==> config.mk <==
export PLATFORM = ihp-sg13g2
export DESIGN_NAME = jk_counter_arst
export DESIGN_NICKNAME = d
export VERILOG_FILES = /design/src/rtl/jk_counter_arst.sv
export SDC_FILE = /design/constraint.sdc
export NUM_CORES = 1
export LEC_CHECK = 0
export BUFFER_PORTS_ARGS = -buffer_cell sg13g2_buf_2
export CAP_MARGIN = 5
export CORE_AREA = 24 24 87 90
export CTS_CLUSTER_SIZE = 5
export DETAILED_ROUTE_END_ITERATION = 8
export DIE_AREA = 0 0 111 114
export GPL_TIMING_DRIVEN = 0
export HOLD_SLACK_MARGIN = 0.08
export SKIP_LAST_GASP = 1
export SYNTH_ARGS = -nofsm -noshare
export SYNTH_HDL_FRONTEND = slang
export SYNTH_SLANG_ARGS = --single-unit
==> constraint.sdc <==
create_clock -name clk -period 2.15 [get_ports clk]
set_input_delay 0.1075 -clock clk [delete_from_list [all_inputs] [get_ports clk]]
set_output_delay 0.1075 -clock clk [all_outputs]
set_load 0.005 [all_outputs]
==> src/rtl/jk_counter_arst.sv <==
// WIDTH-stage JK register with up/down counting, parallel load, terminal-count
// detect and a registered wrap pulse; asynchronous active-high reset.
module jk_counter_arst #(
    parameter int               WIDTH    = 4,
    parameter logic [WIDTH-1:0] RST_VAL  = '0,
    parameter int               SATURATE = 0
) (
    input  logic             clk,
    input  logic             rst,
    input  logic             en,
    input  logic [1:0]       mode,
    input  logic [WIDTH-1:0] j,
    input  logic [WIDTH-1:0] k,
    input  logic [WIDTH-1:0] load_val,
    output logic [WIDTH-1:0] q,
    output logic [WIDTH-1:0] q_bar,
    output logic             tc,
    output logic             wrap
);

    localparam logic [1:0] MODE_JK   = 2'b00;
    localparam logic [1:0] MODE_UP   = 2'b01;
    localparam logic [1:0] MODE_DOWN = 2'b10;
    localparam logic [1:0] MODE_LOAD = 2'b11;
    localparam logic       SAT_EN    = (SATURATE != 0);

    logic [WIDTH-1:0] q_r;
    logic [WIDTH-1:0] q_bar_r;
    logic             wrap_r;
    logic [WIDTH-1:0] q_next_s;
    logic             wrap_next_s;
    logic             tc_s;

    // Terminal count: the next count step would cross the range limit.
    always_comb begin
        tc_s = 1'b0;
        case (mode)
            MODE_UP:   tc_s = (q_r == {WIDTH{1'b1}});
            MODE_DOWN: tc_s = (q_r == {WIDTH{1'b0}});
            default:   tc_s = 1'b0;
        endcase
    end

    // Next-state selection; JK uses the characteristic equation j&~q | ~k&q.
    always_comb begin
        q_next_s = q_r;
        case (mode)
            MODE_JK: q_next_s = (j & ~q_r) | (~k & q_r);
            MODE_UP: begin
                if (tc_s && SAT_EN) begin
                    q_next_s = q_r;
                end else begin
                    q_next_s = q_r + WIDTH'(1);
                end
            end
            MODE_DOWN: begin
                if (tc_s && SAT_EN) begin
                    q_next_s = q_r;
                end else begin
                    q_next_s = q_r - WIDTH'(1);
                end
            end
            MODE_LOAD: q_next_s = load_val;
            default:   q_next_s = q_r;
        endcase
    end

    // A wrap can only happen when counting is allowed to roll over.
    always_comb begin
        if (SAT_EN) begin
            wrap_next_s = 1'b0;
        end else begin
            wrap_next_s = tc_s;
        end
    end

    // State registers; q_bar is stored separately so it never lags q.
    always_ff @(posedge clk or posedge rst) begin
        if (rst) begin
            q_r     <= RST_VAL;
            q_bar_r <= ~RST_VAL;
            wrap_r  <= 1'b0;
        end else if (en) begin
            q_r     <= q_next_s;
            q_bar_r <= ~q_next_s;
            wrap_r  <= wrap_next_s;
        end else begin
            wrap_r  <= 1'b0;
        end
    end

    assign q     = q_r;
    assign q_bar = q_bar_r;
    assign wrap  = wrap_r;
    assign tc    = tc_s;

endmodule

==> results.ini <==
[placed_design]
place_hpwl_mm=2.249
place_congestion=0.5174
place_area_sq_um=1374
port_buffers=26

[timing]
rsz0062_at_grt=no
maxSlewHeadroom=0.9115
worst_slew_pin_slew_ns=0.2220
fin_skew_ns=0.002814
drv_fanout=0
fin_crit_ns=1.074
setup_viol=0
hold_viol_final=0
timing.hold.ws_ns=0.1490
fin_setup_tns_ns=0
slew_violations=0
fmax_mhz=930.9
fin_crit_sh=0.4996

[setup_path]
start_kind=flop
crit_start=q[0]
cp.required_ns=2.04
r2r_start=q[0]
cp_top_family=simple AND/OR/NAND/NOR gates
cp_slowest_cell=dfrbpq_1
crit_buf_inv=1
worstPathCellList=or2_1, nand2b_2, nand3b_1, o21ai_1, buf_2
worst-endpoint-arrival_ns=0.97
max_stage_delay_ns=0.25
crit_fanout=8
endpoint_kind=output port
worstSetupPathType=flop to output port

[synth]
synth-seq-area-share=0.3951
syn_avg_cell_area_sq_um=14.88
netlist_instances=75
yosys.cell_types.count=25
netlist_area_sq_um=1116
yosys_warnings=1
syn_nets=92
ys_ff_latch=9

[detailed_routing]
wl_metal3_mm=1.191
vias=605
wl_metal2_mm=1.442
routedWlPerCell_um=24.57
antenna_left=0
wl_metal4_um=20
vias_per_cell=5.602
drc=0
first_pass_iters=4
first_iter_violations=24
wl_mm=2.654

[clock_network]
cts.sinks=9
clockRootBuffer=buf_2
ctsResizeCount=0
cts_tree=built
holdBufCountCts=0
cts_buffers=3
cts_setup_buffers=0
clk_path_buf_depth=2
clk_latency_ns=0.16
clk_pin_slew_ns=0.06
cts_max_level=1

[global_route]
grt_pass1_vias=622
grt_pass1_wl_mm=3.960
antenna_found_initial=0
grt_max_degree=9
groute.usage.overall=0.02966
grt_remaining_overflow=0

[final_layout]
final_layout_size_suffix_gt1_frac=0.3333
nNetsFinal=126
antenna_cells=0
area_growth_pct=26.02
post-route-util=0.3698
design_area_sq_um=1406

[worst_hold_path]
min_path_type=input port to flop
hold_start=en

[die]
core_area_sq_um=3803
fp.dieW_um=111
start_util=0.2934
die_y_um=114
dieArea_sq_um=12650
ios=27
taps=0
row_count=16

[pwr]
vdd_drop_max_uv=772.1
p_leak_nw=154.5
powerDensity_nw_per_um2=338.4

[run]
max-cap-violations=0

[status]
outcome=finished, final reports clean

[synthesized netlist by cell type]
cell	count	area share
mux4_1	1	0.034
nand3b_1	2	0.023
nor2_1	3	0.020
nor2b_2	2	0.023
a21o_1	3	0.034
o21ai_1	8	0.065
nand2b_2	1	0.013
nor3_1	2	0.016
a21oi_1	7	0.057
inv_1	9	0.044
dfrbpq_1	9	0.40
and4_1	1	0.013
or2_1	2	0.016
buf_4	1	0.013
a22oi_1	2	0.019
nand2b_1	3	0.024
nor2b_1	3	0.024
nand2_1	4	0.026
xor2_1	1	0.013
a221oi_1	1	0.013
buf_16	1	0.041
nor2_2	1	0.0098
and2_1	2	0.016
inv_2	1	0.0065
nand3_1	5	0.041
[final timing paths]
| path | to | slack, ns | cells past startpoint |
|---|---|---|---|
| worst max-delay path | tc | 1.08 | 5 |
| worst min-delay path | q[0] | 0.15 | 2 |
| worst max register to register | q[3] | 1.13 | 5 |
| worst min register to register | q_bar[2] | 0.30 | 2 |
| max in group asynchronous | q[3] | 1.68 | 3 |
| min in group asynchronous | wrap | 0.18 | 2 |
[through the flow]
| stage | total power [W] | cells | setup WS (ns) |
|---|---|---|---|
| 2_1_floorplan | 0.0003594 | 75 | 1.250 |
| 3_3_place_gp | 0.0004089 | 101 | 1.193 |
| 3_5_place_dp | 0.0004152 | 104 | 1.073 |
| 4_1_cts | 0.0004799 | 108 | 1.069 |
| 5_1_grt | 0.0005028 | 108 | 0.9781 |
| 6_report | 0.0004758 | 108 | 1.076 |
[power breakdown]
| part | internal (W) | switching [W] |
|---|---|---|
| Clock | 0.0000291 | 0.0000372 |
| Combinational | 0.0000710 | 0.0000561 |
| Sequential | 0.000262 | 0.0000202 |
[flip-flops by register name (all words and copies together), names as in the netlist]
signal	flops
q	4
wrap	1
q_bar	4
[final cells by class]
class	instances	area, sq um
fillers	264	2397
multi-input cells	54	558.8
flip-flops and latches	9	440.9
repair buffers	29	257.6
plain buffers	2	59.88
inverters	10	56.25
clock buffers	3	27.22
clock inverters	1	5.443
[routing by layer]
metal   GRT usage  vias up  share of wire
Metal1          -      329              -
Metal2    0.07867      270           0.54
Metal3    0.04461        6           0.45
Metal4          0        0         0.0075
Metal5          0        -              0
[layout by cell type (no fill, tap or decap), types with 2 or more instances in the layout]
master,n
a21o_1,3
a21oi_1,7
a22oi_1,2
and2_1,2
buf_1,3
buf_2,29
dfrbpq_1,9
inv_1,10
nand2_1,4
nand2b_1,3
nand3_1,5
nand3b_1,2
nor2_1,3
nor2b_1,3
nor2b_2,2
nor3_1,2
o21ai_1,8
or2_1,2
[worst register-to-register path: stages, from the launching register on]
cell      delay [ns]
dfrbpq_1        0.28
nand2_1         0.11
nand2b_1        0.14
mux4_1          0.23
nand3_1         0.04
a21o_1          0.11
[cells by family after synthesis]
family	after synthesis	share of synthesized area
buf+inv	12	0.1041
flops	9	0.3951
mux	1	0.03415
simple gates	31	0.2651
compound gates	21	0.1886
xor+xnor	1	0.01301
Note: power is estimated with default switching activity, not from simulation.
